[src/rtl/lieat_ifu_bht.sv]
// lieat_ifu_bht: branch history table, 1-cycle prediction register and redirect latch for the IFU.
// Ports:
//   i_clk, i_rst_n            clock; asynchronous active-low reset
//   i_lkp_*                   lookup request: valid, pc, predecoded imm, is-branch flag, stall
//   o_prdt_*                  registered prediction: valid, taken, index used, next pc
//   i_upd_*                   resolved branch update: enable, index, outcome
//   i_flush_req, i_flush_pc   mispredict flush and the correct next pc
//   o_redir_valid, o_redir_pc pending redirect toward the IFU; i_redir_ready accepts it
//   o_flush_cnt               saturating count of flush cycles
module lieat_ifu_bht #(
    parameter int         XLEN    = 32,
    parameter int         IDX_W   = 5,
    parameter logic [1:0] CNT_RST = 2'b01
) (
    input  logic             i_clk,
    input  logic             i_rst_n,
    input  logic             i_lkp_valid,
    input  logic [XLEN-1:0]  i_lkp_pc,
    input  logic [XLEN-1:0]  i_lkp_imm,
    input  logic             i_lkp_is_bxx,
    input  logic             i_lkp_stall,
    output logic             o_prdt_valid,
    output logic             o_prdt_taken,
    output logic [IDX_W-1:0] o_prdt_index,
    output logic [XLEN-1:0]  o_prdt_pc,
    input  logic             i_upd_en,
    input  logic [IDX_W-1:0] i_upd_index,
    input  logic             i_upd_taken,
    input  logic             i_flush_req,
    input  logic [XLEN-1:0]  i_flush_pc,
    output logic             o_redir_valid,
    output logic [XLEN-1:0]  o_redir_pc,
    input  logic             i_redir_ready,
    output logic [31:0]      o_flush_cnt
);
    localparam int ENTRIES = 1 << IDX_W;

    logic [1:0]       r_cnt [ENTRIES];
    logic [1:0]       w_upd_cur;
    logic [1:0]       w_upd_cnt;
    logic [IDX_W-1:0] w_idx;
    logic [1:0]       w_c;
    logic             w_taken;
    logic [XLEN-1:0]  w_pc_n;

    assign w_upd_cur = r_cnt[i_upd_index];
    assign w_upd_cnt = i_upd_taken ? (w_upd_cur == 2'b11 ? 2'b11 : w_upd_cur + 2'd1)
                                   : (w_upd_cur == 2'b00 ? 2'b00 : w_upd_cur - 2'd1);

    // Write-first bypass: a lookup of the entry being updated sees the new count.
    assign w_idx   = i_lkp_pc[IDX_W+1:2];
    assign w_c     = (i_upd_en && i_upd_index == w_idx) ? w_upd_cnt : r_cnt[w_idx];
    assign w_taken = i_lkp_is_bxx & w_c[1];
    assign w_pc_n  = w_taken ? i_lkp_pc + i_lkp_imm : i_lkp_pc + XLEN'(4);

    always_ff @(posedge i_clk or negedge i_rst_n) begin
        if (!i_rst_n) begin
            for (int i = 0; i < ENTRIES; i++) r_cnt[i] <= CNT_RST;
        end else if (i_upd_en) begin
            r_cnt[i_upd_index] <= w_upd_cnt;
        end
    end

    // Flush kills the in-flight prediction but leaves its payload fields alone.
    always_ff @(posedge i_clk or negedge i_rst_n) begin
        if (!i_rst_n) begin
            o_prdt_valid <= 1'b0;
            o_prdt_taken <= 1'b0;
            o_prdt_index <= '0;
            o_prdt_pc    <= '0;
        end else if (i_flush_req) begin
            o_prdt_valid <= 1'b0;
        end else if (!i_lkp_stall) begin
            o_prdt_valid <= i_lkp_valid;
            if (i_lkp_valid) begin
                o_prdt_taken <= w_taken;
                o_prdt_index <= w_idx;
                o_prdt_pc    <= w_pc_n;
            end
        end
    end

    // Newest flush wins, even over a same-cycle handshake of the older redirect.
    always_ff @(posedge i_clk or negedge i_rst_n) begin
        if (!i_rst_n) begin
            o_redir_valid <= 1'b0;
            o_redir_pc    <= '0;
        end else if (i_flush_req) begin
            o_redir_valid <= 1'b1;
            o_redir_pc    <= i_flush_pc;
        end else if (o_redir_valid && i_redir_ready) begin
            o_redir_valid <= 1'b0;
        end
    end

    always_ff @(posedge i_clk or negedge i_rst_n) begin
        if (!i_rst_n) o_flush_cnt <= '0;
        else if (i_flush_req && o_flush_cnt != 32'hFFFF_FFFF) o_flush_cnt <= o_flush_cnt + 32'd1;
    end
endmodule

[config.mk]
export PLATFORM = ihp-sg13g2
export DESIGN_NAME = lieat_ifu_bht
export DESIGN_NICKNAME = d
export VERILOG_FILES = /design/src/rtl/lieat_ifu_bht.sv
export SDC_FILE = /design/constraint.sdc
export NUM_CORES = 1
export LEC_CHECK = 0
export ABC_AREA = 1
export BUFFER_PORTS_ARGS = -buffer_cell sg13g2_buf_2
export CORE_ASPECT_RATIO = 0.7
export CORE_MARGIN = 20
export CORE_UTILIZATION = 45
export DETAILED_ROUTE_END_ITERATION = 16
export PLACE_DENSITY = 0.68
export SKIP_LAST_GASP = 1
export SYNTH_ARGS = -nofsm -noshare
export SYNTH_HDL_FRONTEND = slang
export SYNTH_SLANG_ARGS = --single-unit
export TNS_END_PERCENT = 20
[constraint.sdc]
create_clock -name i_clk -period 3.7 [get_ports i_clk]
set_input_delay 0.185 -clock i_clk [delete_from_list [all_inputs] [get_ports i_clk]]
set_output_delay 0.185 -clock i_clk [all_outputs]
set_load 0.01 [all_outputs]
# ---- Word-level counts from Yosys, hierarchy flattened
# Cells that the tools add are included.
dict set report totals {
  reg_bits 168
  inputBits 110
  elab_cells 81
}
dict set report op_classes {
  add_sub_neg 5
  n_lt_le_gt_ge 3
  eq_ne 4
  muxes 18
  n_bitwise 5
  n_reduce_logical 7
}
# op count
set ops {}
lappend ops {{$bwmux W64} 1}
lappend ops {{$add A32 B1 Y32 const B} 1}
lappend ops {{$add A32 B3 Y32 const B} 1}
lappend ops {{$add A32 B32 Y32} 1}
lappend ops {{$mux W32} 1}
lappend ops {{$ne A32 B32 Y1 const B} 1}
lappend ops {{$bmux W2 S5} 2}
lappend ops {{$mux W2} 9}
lappend ops {{$ge A6 B6 Y1 const B} 2}
lappend ops {{$not A5 Y6} 2}
lappend ops {{$demux W2 S5} 1}
lappend ops {{$lt A6 B1 Y1 const B} 1}
lappend ops {{$eq A5 B5 Y1} 1}
lappend ops {{$logic_and A1 B1 Y1} 4}
lappend ops {{$mux W1} 4}
lappend ops {{$reduce_and A3 Y1} 1}
lappend ops {{$add A2 B1 Y2 const B} 1}
lappend ops {{$eq A2 B2 Y1 const B} 1}
lappend ops {{$logic_not A2 Y1} 1}
lappend ops {{$ne A2 B1 Y1 const B} 1}
lappend ops {{$not A1 Y1} 2}
lappend ops {{$reduce_bool A2 Y1} 1}
lappend ops {{$sub A2 B1 Y2 const B} 1}
lappend ops {{$and A1 B1 Y1} 1}

# ---- Logic depth before layout (Yosys ltp)
# Gate-level depths: netlist of run 1.
dict set report depth {
  depth_word 10
  ltp_mapped 42
  ltp_nobuf 41
}

# ---- Worst setup path before layout of run 1
# Ideal clock, no wire load.
dict set report synth_timing {
  kind {register to register}
  startpoint {reg o_flush_cnt[0]}
  endpoint {reg o_flush_cnt[17]}
  arrival_ns 2.816
  t_required_ns 3.575
  setup_slack_ns 0.759
  path_stages_with_launch 40
  path_buffers 2
  synth_period_minus_slack_ns 2.941
  cell_sequence {dfrbpq_1 > inv_2 > nor3_1 > nand2_2 > inv_2 > nand2_1 > inv_2 > nand2_1 > nor2_2 > nand2_2 > nor2_2 > nand2_1 > nor2_2 > and2_2 > nand2_2 > nor2_1 > nand2_2 > nor2_2 > (+4 left out) > nor2_2 > and2_1 > nand2_2 > nor2_2 > nand2_2 > nor2_2 > and2_1 > nand2_1 > nor2_2 > nand2_1 > nor2_2 > inv_1 > nand2_1 > nand2_1 > buf_4 > buf_4 > nand2_1 > xnor2_1}
}
dict set report synth_between {
  elab_chain_len 2
  word_cells_on_any_way 3
  classes_between {add/sub (1); eq/ne (1); reduce/logical (1)}
}
# element line_no
set synth_rtl {}
lappend synth_rtl {{start, declared} 34} ;# output logic [31:0] o_flush_cnt
lappend synth_rtl {{start signal, assigned} 98} ;# else if (i_flush_req && o_flush_cnt != 32'hFFFF_FFFF) o_flush_cnt <= o_flush_cnt + 32'd1;
lappend synth_rtl {{parallel branches: the longest is 2 deep, another holds $add A32 B1 Y32} n/a}
# Several ways; the timed one is not identified.
# A chain may end at the register's enable or synchronous reset.

# ---- Worst setup path after layout of run 1
dict set report layout_timing {
  startpoint {in i_lkp_pc[2]}
  endpoint {reg o_prdt_pc[31]}
}
dict set report layout_between {
  elab_chain_len 7
  word_cells_on_any_way 11
  classes_between {add/sub (2); eq/ne (1); mux (5); bitwise (2); reduce/logical (1)}
}
# element line_no
set layout_rtl {}
lappend layout_rtl {{start, declared} 18} ;# input logic [XLEN-1:0] i_lkp_pc,
lappend layout_rtl {{$not A5 Y6 (implied by the code)} 52} ;# assign w_c = (i_upd_en && i_upd_index == w_idx) ? w_upd_cnt : r_cnt[w_idx];
lappend layout_rtl {{$bmux W2 S5} 52}
lappend layout_rtl {{$mux W2 (implied by the code) (2 in a row)} 52}
lappend layout_rtl {{$mux W2} 52}
lappend layout_rtl {{$and A1 B1 Y1} 53} ;# assign w_taken = i_lkp_is_bxx & w_c[1];
lappend layout_rtl {{$mux W32 *} 54} ;# assign w_pc_n = w_taken ? i_lkp_pc + i_lkp_imm : i_lkp_pc + XLEN'(4);
lappend layout_rtl {{end signal, assigned} 78} ;# o_prdt_pc <= w_pc_n;
lappend layout_rtl {{end, declared} 25} ;# output logic [XLEN-1:0] o_prdt_pc,
# Mark *: on every way between the ends. The rest lies on a longest branch, timed or not. The select of a mux whose other input is x is not followed.

==> results of run 1 <==
==> path summary, 6_finish.rpt <==
kind | start | end | cells after the start
worst max-delay path | i_lkp_pc[2] | o_prdt_pc[31] | 43
worst min-delay path | i_rst_n | o_flush_cnt[15] | 1
worst max register to register | o_flush_cnt[1] | o_flush_cnt[24] | 39
worst min register to register | o_flush_cnt[26] | o_flush_cnt[26] | 1
max in group asynchronous | i_rst_n | r_cnt[45] | 5
min in group i_clk | i_lkp_pc[1] | o_prdt_pc[1] | 3
==> per-layer routing <==
| metal | global-route usage (%) | up-vias | part of all wire, % |
|---|---|---|---|
| Metal5 | 0.0544 | - | 0.33 |
| Metal4 | 0.0843 | 14 | 2.2 |
| Metal3 | 18.0 | 159 | 50 |
| Metal2 | 21.1 | 4099 | 47 |
| Metal1 | - | 4773 | - |
==> synth_stat cells (all sizes together) <==
cell | count | area, um^2
nand2 | 290 | 2180
inv | 191 | 1090
dfrbpq | 168 | 8230
nor2 | 84 | 711
o21ai | 82 | 744
a21oi | 65 | 601
a22oi | 64 | 694
nand3 | 56 | 508
xnor2 | 43 | 624
buf | 42 | 376
nand2b | 38 | 350
mux2 | 32 | 581
nor3 | 24 | 225
nand3b | 17 | 216
or2 | 8 | 72.6
and2 | 5 | 47.2
a21o | 4 | 50.8
a221oi | 4 | 58.1
nor4 | 4 | 43.5
xor2 | 4 | 58.1
nor2b | 3 | 27.2
nand4 | 1 | 10.9
==> stage by stage <==
| stage | std cells | total power, mW |
|---|---|---|
| finish | 1573 | 5.59 |
| floorplan | 1229 | 3.32 |
| detailed placement | 1481 | 3.68 |
| CTS | 1573 | 5.61 |
| global placement | 1481 | 3.67 |
| global route | 1573 | 5.79 |
==> cell families (layout without fill, tap and decap cells) <==
| family | count (synthesis) | after routing |
|---|---|---|
| xor+xnor | 47 | 47 |
| compound gates | 219 | 219 |
| flops | 168 | 168 |
| buf+inv | 233 | 577 |
| simple gates | 530 | 530 |
| mux | 32 | 32 |
==> state kept, by name (all words and copies together), names as in the netlist <==
signal / count
o_prdt_index: 5
o_redir_valid: 1
r_cnt: 64
o_prdt_taken: 1
o_prdt_valid: 1
o_prdt_pc: 32
o_flush_cnt: 32
o_redir_pc: 32
==> what timing repair did <==
item                                    CTS  global route
endpoints found under the setup margin    0             9
setup buffers                             0             0
endpoints found under the hold margin    35             0
resized for setup                         0             1
hold buffers                             35             0
==> layout make-up <==
cell class	instances	area [um^2]
clock buffers	49	1500
clock inverters	8	43.5
fillers	2074	15600
inverters	191	1090
multi-input cells	828	7810
flip-flops and latches	168	8230
repair buffers	329	3090
==> where the power goes <==
group	switching (mW)	internal [mW]	total [mW]
clock network	0.613	1.29	1.90
logic	0.423	0.331	0.754
registers	0.136	2.80	2.94
==> results.py, run 1 <==
metrics = {
    "power": {
        "static-leakage-power_nw": 1110,
        "pwr_per_cell_area_nw_per_um2": 257,
        "worst_ir_drop_vdd_v": 0.00392,
    },
    "routing": {
        "antenna_violating_nets_post_route": 0,
        "vias": 9045,
        "post-route-drc-count": 0,
        "wl_metal3_um": 21400,
        "wl_metal4_um": 925,
        "detail_route.vias_per_cell": 5.75,
        "wirelength_um": 42400,
        "detailedRoute.firstPassIterationCount": 4,
        "detail_route.wl_per_cell_um": 27.0,
        "first_iter_violations": 374,
        "route.layer.metal2.wl_um": 20000,
    },
    "global_routing": {
        "grt_overflow": 0,
        "largest_net_degree_at_the_start_of_global_routing": 17,
        "first_global_vias": 9555,
        "grt_antenna_before_repair": 0,
        "grtUsageTotal_pct": 9.74,
        "wire_length_of_the_first_global_routing_pass_um": 64400,
    },
    "clock_tree": {
        "cts_sink_cnt": 168,
        "cts_tree": "done",
        "ctsLongestPathBuffers": 3,
        "cts_inserted_buffers": 49,
        "clkSlewWorstSetupHoldPaths_ns": 0.03,
        "cts_max_level": 5,
        "clock_latency_ns": 0.38,
        "ctsRootBufferMaster": "buf_8",
    },
    "placed_design": {
        "post_dp_cell_area_um2": 19700,
        "portBuffers": 213,
        "place_congestion": 0.593,
        "placement_setup_slack_ns": 0.344,
        "detailedPlacementHpwl_um": 33800,
    },
    "critical_path": {
        "path_buf_inv": 13,
        "critical_path_required_ns": 3.95,
        "worstSetupStartpointType": "input pin",
        "worst_setup_path_end_kind": "register",
        "critical-path-max-stage-delay_ns": 0.38,
        "worst-r2r-setup-slack_ns": 0.38,
        "cpLargestDelayFamily": "simple AND/OR/NAND/NOR gates",
        "worst_path_most_repeated_cell": "nor2_2",
        "critPathKind": "in -> reg",
        "crit_path_max_fanout": 5,
        "arrival_time_at_the_worst_endpoint_ns": 3.59,
        "cp_slowest_cell": "dlygate4sd3_1",
    },
    "synthesis": {
        "synth_sequential_area_ratio_pct": 47.0,
        "synth.cell_area_um2": 17500,
        "yosys.cell_types.count": 33,
        "combinational_family_with_the_most_area_after_synthesis": "simple AND/OR/NAND/NOR gates",
        "yosys-mux-area-fraction_pct": 3.32,
        "avgSynthCellArea_um2": 14.2,
        "ys_seq_elements": 168,
        "synth_compound_gate_area_share_pct": 12.3,
        "synthesis.instances": 1229,
        "yosys.area_share.xor_xnor_pct": 3.90,
        "postSynthNetCount": 1339,
        "synthesis.yosys.warnings": 1,
        "simple_gate_share_of_the_synthesized_area_pct": 25.1,
    },
    "sta": {
        "finalCriticalPeriod_ns": 3.34,
        "max_slew_margin_pct": 70.9,
        "rsz0062_at_grt": "false",
        "fin_ws_ns": 0.361,
        "setup-tns-final_ns": 0,
        "max_slew.worst_pin.slew_ns": 0.728,
        "setup_viol_count_final": 0,
        "finalCritPeriodShare_pct": 90.2,
        "drv_fanout": 1,
        "timing.final.max_slew_violations": 0,
        "timing.final.hold_violations": 0,
        "final.hold.worst_slack_ns": 0.0269,
        "finalClockSkew_ns": 0.0124,
        "max_freq_ghz": 0.299,
    },
    "worst_hold_path": {
        "min-delay-path-class": "in -> async",
    },
    "layout": {
        "finish.net_count": 1677,
        "area_growth_pct": 24.4,
        "finalCoreUtilization_pct": 58.3,
        "drive_above_1_share_pct": 21.7,
        "final_cell_mix": "nand2_1 (267), buf_2 (214), inv_1 (177), dfrbpq_1 (168), o21ai_1 (82)",
        "finalInstanceArea_um2": 21800,
        "antenna-diode-count": 0,
        "mostFrequentLayoutCell": "nand2_1",
    },
    "die": {
        "ioPinCount": 214,
        "core_area_um2": 37300,
        "tap-cell-count": 0,
        "initial_core_util_pct": 46.9,
        "die_w_um": 276,
        "number_of_rows_created_at_floorplan": 42,
        "die-height_um": 205,
        "fp.dieArea_um2": 56500,
    },
    "run": {
        "max_cap_violations": 0,
    },
    "status": {
        "failed_checks": "fanout limit",
        "status": "finished with violations",
    },
}
Note: power is estimated with default switching activity, not from simulation.
==> inputs of run 2 (changes only) <==
Settings changed: CELL_PAD_IN_SITES_DETAIL_PLACEMENT set to 0, CELL_PAD_IN_SITES_GLOBAL_PLACEMENT set to 1, CORE_ASPECT_RATIO 0.7 to unset, CORE_UTILIZATION 45 to 43, HOLD_SLACK_MARGIN set to 0.06, PLACE_DENSITY 0.68 to unset, PLACE_DENSITY_LB_ADDON set to 0.1.
==> results.py, run 2 (synthesis gave the netlist of run 1 again) <==
metrics = {
    "clock_tree": {
        "cts_tree": "done",
        "cts_inserted_buffers": 49,
        "ctsLongestPathBuffers": 3,
        "clock_latency_ns": 0.37,
        "cts_sink_cnt": 168,
        "cts_max_level": 5,
        "ctsRootBufferMaster": "buf_8",
        "clkSlewWorstSetupHoldPaths_ns": 0.03,
    },
    "critical_path": {
        "worst_setup_path_end_kind": "register",
        "worst_path_most_repeated_cell": "nor2_2",
        "crit_path_max_fanout": 8,
        "critical_path_required_ns": 3.94,
        "critical-path-max-stage-delay_ns": 0.22,
        "worstSetupStartpointType": "register",
        "critPathKind": "reg -> reg",
        "arrival_time_at_the_worst_endpoint_ns": 3.50,
        "cp_slowest_cell": "dfrbpq_1",
    },
    "power": {
        "static-leakage-power_nw": 1250,
        "worst_ir_drop_vdd_v": 0.00722,
        "pwr_per_cell_area_nw_per_um2": 257,
    },
    "layout": {
        "finalCoreUtilization_pct": 54.9,
        "area_growth_pct": 24.2,
        "finish.net_count": 1671,
        "final_cell_mix": "nand2_1 (268), buf_2 (217), inv_1 (177), dfrbpq_1 (168), o21ai_1 (82)",
        "drive_above_1_share_pct": 22.0,
        "mostFrequentLayoutCell": "nand2_1",
        "antenna-diode-count": 0,
        "largest_register_ffs": 64,
        "top_register": "r_cnt",
    },
    "sta": {
        "drv_fanout": 1,
        "finalCritPeriodShare_pct": 88.0,
        "finalCriticalPeriod_ns": 3.26,
        "timing.final.hold_violations": 0,
        "max_slew_margin_pct": 63.6,
        "setup-tns-final_ns": 0,
        "setup_viol_count_final": 0,
        "final.hold.worst_slack_ns": 0.0794,
        "rsz0062_at_grt": "true",
        "timing.final.max_slew_violations": 0,
        "finalClockSkew_ns": 0.0101,
        "max_freq_ghz": 0.307,
        "max_slew.worst_pin.slew_ns": 0.913,
        "fin_ws_ns": 0.444,
    },
    "status": {
        "failed_checks": "fanout limit",
        "status": "finished with violations",
    },
    "routing": {
        "wl_metal4_um": 889,
        "wl_metal3_um": 20600,
        "detail_route.wl_per_cell_um": 27.6,
        "detailedRoute.firstPassIterationCount": 4,
        "detail_route.vias_per_cell": 5.73,
        "first_iter_violations": 478,
        "route.layer.metal2.wl_um": 21800,
        "vias": 8980,
        "wirelength_um": 43200,
        "antenna_violating_nets_post_route": 0,
        "post-route-drc-count": 0,
    },
    "global_routing": {
        "grt_overflow": 0,
        "first_global_vias": 9358,
        "grtUsageTotal_pct": 9.61,
        "largest_net_degree_at_the_start_of_global_routing": 17,
        "grt_antenna_before_repair": 0,
        "wire_length_of_the_first_global_routing_pass_um": 64800,
    },
    "placed_design": {
        "place_congestion": 0.554,
        "placement_setup_slack_ns": 0.299,
        "detailedPlacementHpwl_um": 33300,
        "portBuffers": 213,
    },
    "die": {
        "die-height_um": 242,
        "initial_core_util_pct": 44.2,
        "die_w_um": 242,
        "number_of_rows_created_at_floorplan": 52,
        "tap-cell-count": 0,
        "ioPinCount": 214,
        "core_area_um2": 39600,
        "fp.dieArea_um2": 58500,
    },
    "run": {
        "max_cap_violations": 0,
    },
    "worst_hold_path": {
        "min-delay-path-class": "in -> async",
    },
}
[run 2: cell count changes in the layout (fill, tap and decap cells not counted), sizes merged]
cell         previous run  this run
buf                   343       336
dlygate4sd3            35        36
[run 2: area by class of cell]
class                   count  area (um^2)
repair buffers            323         3060
inverters                 191         1090
flip-flops and latches    168         8230
clock inverters             8         43.5
multi-input cells         828         7820
fillers                  2274        17900
clock buffers              49         1500
[run 2: power by group]
part / internal, mW / switching, mW
Sequential: 2.80 / 0.120
Combinational: 0.332 / 0.417
Clock: 1.29 / 0.629
[run 2: stage by stage]
| stage | instance area (um^2) | power [mW] | std cells |
|---|---|---|---|
| finish | 21700 | 5.59 | 1567 |
| global route | 21700 | 5.79 | 1567 |
| CTS | 21700 | 5.60 | 1566 |
| detailed placement | 19600 | 3.66 | 1473 |
| global placement | 19600 | 3.65 | 1473 |
| floorplan | 17500 | 3.32 | 1229 |
[run 2: worst paths after layout]
check / from / end / slack [ns] / cells past startpoint
max: o_flush_cnt[1] / o_flush_cnt[14] / 0.44 / 39
min: i_rst_n / r_cnt[49] / 0.08 / 1
max reg2reg: o_flush_cnt[1] / o_flush_cnt[14] / 0.44 / 39
min reg2reg: r_cnt[56] / r_cnt[56] / 0.29 / 2
max in group asynchronous: i_rst_n / o_redir_pc[5] / 2.56 / 5
min in group i_clk: i_lkp_pc[5] / o_prdt_pc[5] / 0.09 / 3
[run 2: worst max-delay path, delay by kind of cell (launching register included)]
kind | cells | cell delay (ns)
buf+inv | 6 | 0.45
xor+xnor | 1 | 0.08
simple gates | 32 | 2.40
flops | 1 | 0.22
[run 2: timing repair]
| item | CTS | global route |
|---|---|---|
| resized for setup | 0 | 3 |
| hold buffers | 36 | 0 |
| endpoints found under the setup margin | 0 | 11 |
| endpoints found under the hold margin | 36 | 0 |
| setup buffers | 0 | 1 |
[run 2: layer usage]
metal / track usage, % / share of wire [%] / up-vias
Metal2: 22.7 / 50 / 4080
Metal1: - / - / 4749
Metal4: 0 / 2.1 / 4
Metal3: 16.3 / 48 / 147
Metal5: 0 / 0.062 / -
==> inputs of run 3 (changes only) <==
Clock period 3.7 ns to 3.6 ns, I/O delays scaled along.
==> results.py, run 3 (synthesis gave the netlist of run 1 again) <==
metrics = {
    "clock_tree": {
        "clkSlewWorstSetupHoldPaths_ns": 0.03,
        "cts_sink_cnt": 168,
        "cts_max_level": 5,
        "ctsLongestPathBuffers": 3,
        "cts_inserted_buffers": 49,
        "ctsRootBufferMaster": "buf_8",
        "clock_latency_ns": 0.37,
        "cts_tree": "done",
    },
    "sta": {
        "finalCriticalPeriod_ns": 3.28,
        "setup-tns-final_ns": 0,
        "rsz0062_at_grt": "true",
        "max_freq_ghz": 0.305,
        "finalCritPeriodShare_pct": 91.0,
        "final.hold.worst_slack_ns": 0.0960,
        "timing.final.max_slew_violations": 0,
        "timing.final.hold_violations": 0,
        "drv_fanout": 1,
        "max_slew.worst_pin.slew_ns": 0.902,
        "max_slew_margin_pct": 64.0,
        "setup_viol_count_final": 0,
        "finalClockSkew_ns": 0.00934,
    },
    "critical_path": {
        "critical_r2r_launch": "o_flush_cnt[0]",
        "worst_setup_path_end_kind": "register",
        "crit_path_max_fanout": 3,
        "arrival_time_at_the_worst_endpoint_ns": 3.52,
        "cp_slowest_cell": "dlygate4sd3_1",
        "destination_of_the_worst_register_to_register_timing_path": "o_flush_cnt[26]",
        "critPathKind": "in -> reg",
        "worstSetupStartpointType": "input pin",
        "r2r_cells": 39,
        "worst_path_most_repeated_cell": "nand2_1",
        "critical-path-max-stage-delay_ns": 0.35,
        "critical_path_required_ns": 3.84,
        "worst-r2r-setup-slack_ns": 0.32,
    },
    "global_routing": {
        "wire_length_of_the_first_global_routing_pass_um": 65000,
        "grt_overflow": 0,
        "grt_antenna_before_repair": 0,
        "largest_net_degree_at_the_start_of_global_routing": 17,
        "first_global_vias": 9436,
        "grtUsageTotal_pct": 9.61,
    },
    "routing": {
        "wirelength_um": 43100,
        "first_iter_violations": 393,
        "wl_metal4_um": 815,
        "antenna_violating_nets_post_route": 0,
        "post-route-drc-count": 0,
        "wl_metal3_um": 20900,
        "route.layer.metal2.wl_um": 21400,
        "vias": 9119,
        "detailedRoute.firstPassIterationCount": 5,
        "detail_route.wl_per_cell_um": 27.4,
        "detail_route.vias_per_cell": 5.79,
    },
    "placed_design": {
        "post_dp_cell_area_um2": 19600,
        "portBuffers": 213,
        "detailedPlacementHpwl_um": 33200,
        "place_congestion": 0.552,
    },
    "power": {
        "pwr_per_cell_area_nw_per_um2": 263,
        "netSwitchingFraction_pct": 20.8,
        "netSwitchingPower_mw": 1.20,
        "worst_ir_drop_vdd_v": 0.00928,
        "static-leakage-power_nw": 1220,
        "p_int_mw": 4.55,
        "p_seq_share_pct": 52.3,
        "pwr-share-clk_pct": 34.3,
        "comb_power_share_pct": 13.5,
        "power.total_mw": 5.74,
    },
    "status": {
        "status": "finished with violations",
        "failed_checks": "fanout limit",
    },
    "die": {
        "initial_core_util_pct": 44.2,
        "tap-cell-count": 0,
        "ioPinCount": 214,
        "number_of_rows_created_at_floorplan": 52,
        "core_area_um2": 39600,
        "die-height_um": 242,
        "die_w_um": 242,
        "fp.dieArea_um2": 58500,
    },
    "layout": {
        "antenna-diode-count": 0,
        "finalInstanceArea_um2": 21800,
        "area_growth_pct": 24.6,
        "finalCoreUtilization_pct": 55.1,
        "top_register": "r_cnt",
        "finish.net_count": 1679,
        "largest_register_ffs": 64,
        "mostFrequentLayoutCell": "nand2_1",
        "drive_above_1_share_pct": 21.9,
        "final_cell_mix": "nand2_1 (266), buf_2 (215), inv_1 (177), dfrbpq_1 (168), o21ai_1 (82)",
    },
    "run": {
        "max_cap_violations": 0,
    },
    "worst_hold_path": {
        "min-delay-path-class": "in -> async",
    },
}
run 3: repair_timing:
action	CTS	global route
endpoints found under the setup margin	0	20
setup buffers	0	6
resized for setup	0	4
hold buffers	36	0
endpoints found under the hold margin	36	0
run 3: layer usage:
metal / share of wire, % / global-route usage (%)
Metal5: 0 / 0
Metal3: 48 / 16.9
Metal4: 1.9 / 0.0448
Metal2: 50 / 22.0
run 3: layout make-up:
| class | instances | area [um^2] |
|---|---|---|
| Sequential cell | 168 | 8230 |
| Clock inverter | 8 | 43.5 |
| Inverter | 191 | 1090 |
| Timing Repair Buffer | 331 | 3130 |
| Multi-Input combinational cell | 828 | 7820 |
| Fill cell | 2347 | 17800 |
| Clock buffer | 49 | 1500 |
run 3: worst max path at each step:
stage / start / depth (start not counted) / endpoint
after detailed placement: i_lkp_pc[3] / 35 / o_prdt_pc[31]
after global placement: i_lkp_pc[3] / 35 / o_prdt_pc[31]
after global routing: i_lkp_pc[0] / 38 / o_prdt_pc[31]
after CTS: o_flush_cnt[0] / 39 / o_flush_cnt[12]
final: i_lkp_pc[0] / 38 / o_prdt_pc[31]
after floorplan: o_flush_cnt[0] / 39 / o_flush_cnt[17]
run 3: through the flow:
step           setup WS, ns  std cells
2_1_floorplan         0.659       1229
3_3_place_gp          0.253       1476
3_5_place_dp          0.200       1476
4_1_cts               0.253       1569
5_1_grt             -0.0334       1575
6_report              0.324       1575
run 3: power groups by stage:
stage / sequential [mW] / clock [mW] / combinational, mW
after floorplan: 3.02 / 0 / 0.399
after global placement: 3.02 / 0 / 0.738
after detailed placement: 3.02 / 0 / 0.741
after CTS: 3.00 / 1.99 / 0.769
after global routing: 3.03 / 2.07 / 0.862
final: 3.00 / 1.97 / 0.773
run 3: critical path: cells and delay by family:
family                 cells  cell delay, ns
AOI/OAI and AO/OA          2            0.13
buffers and inverters      3            0.48
and+or+nand+nor           33            2.71
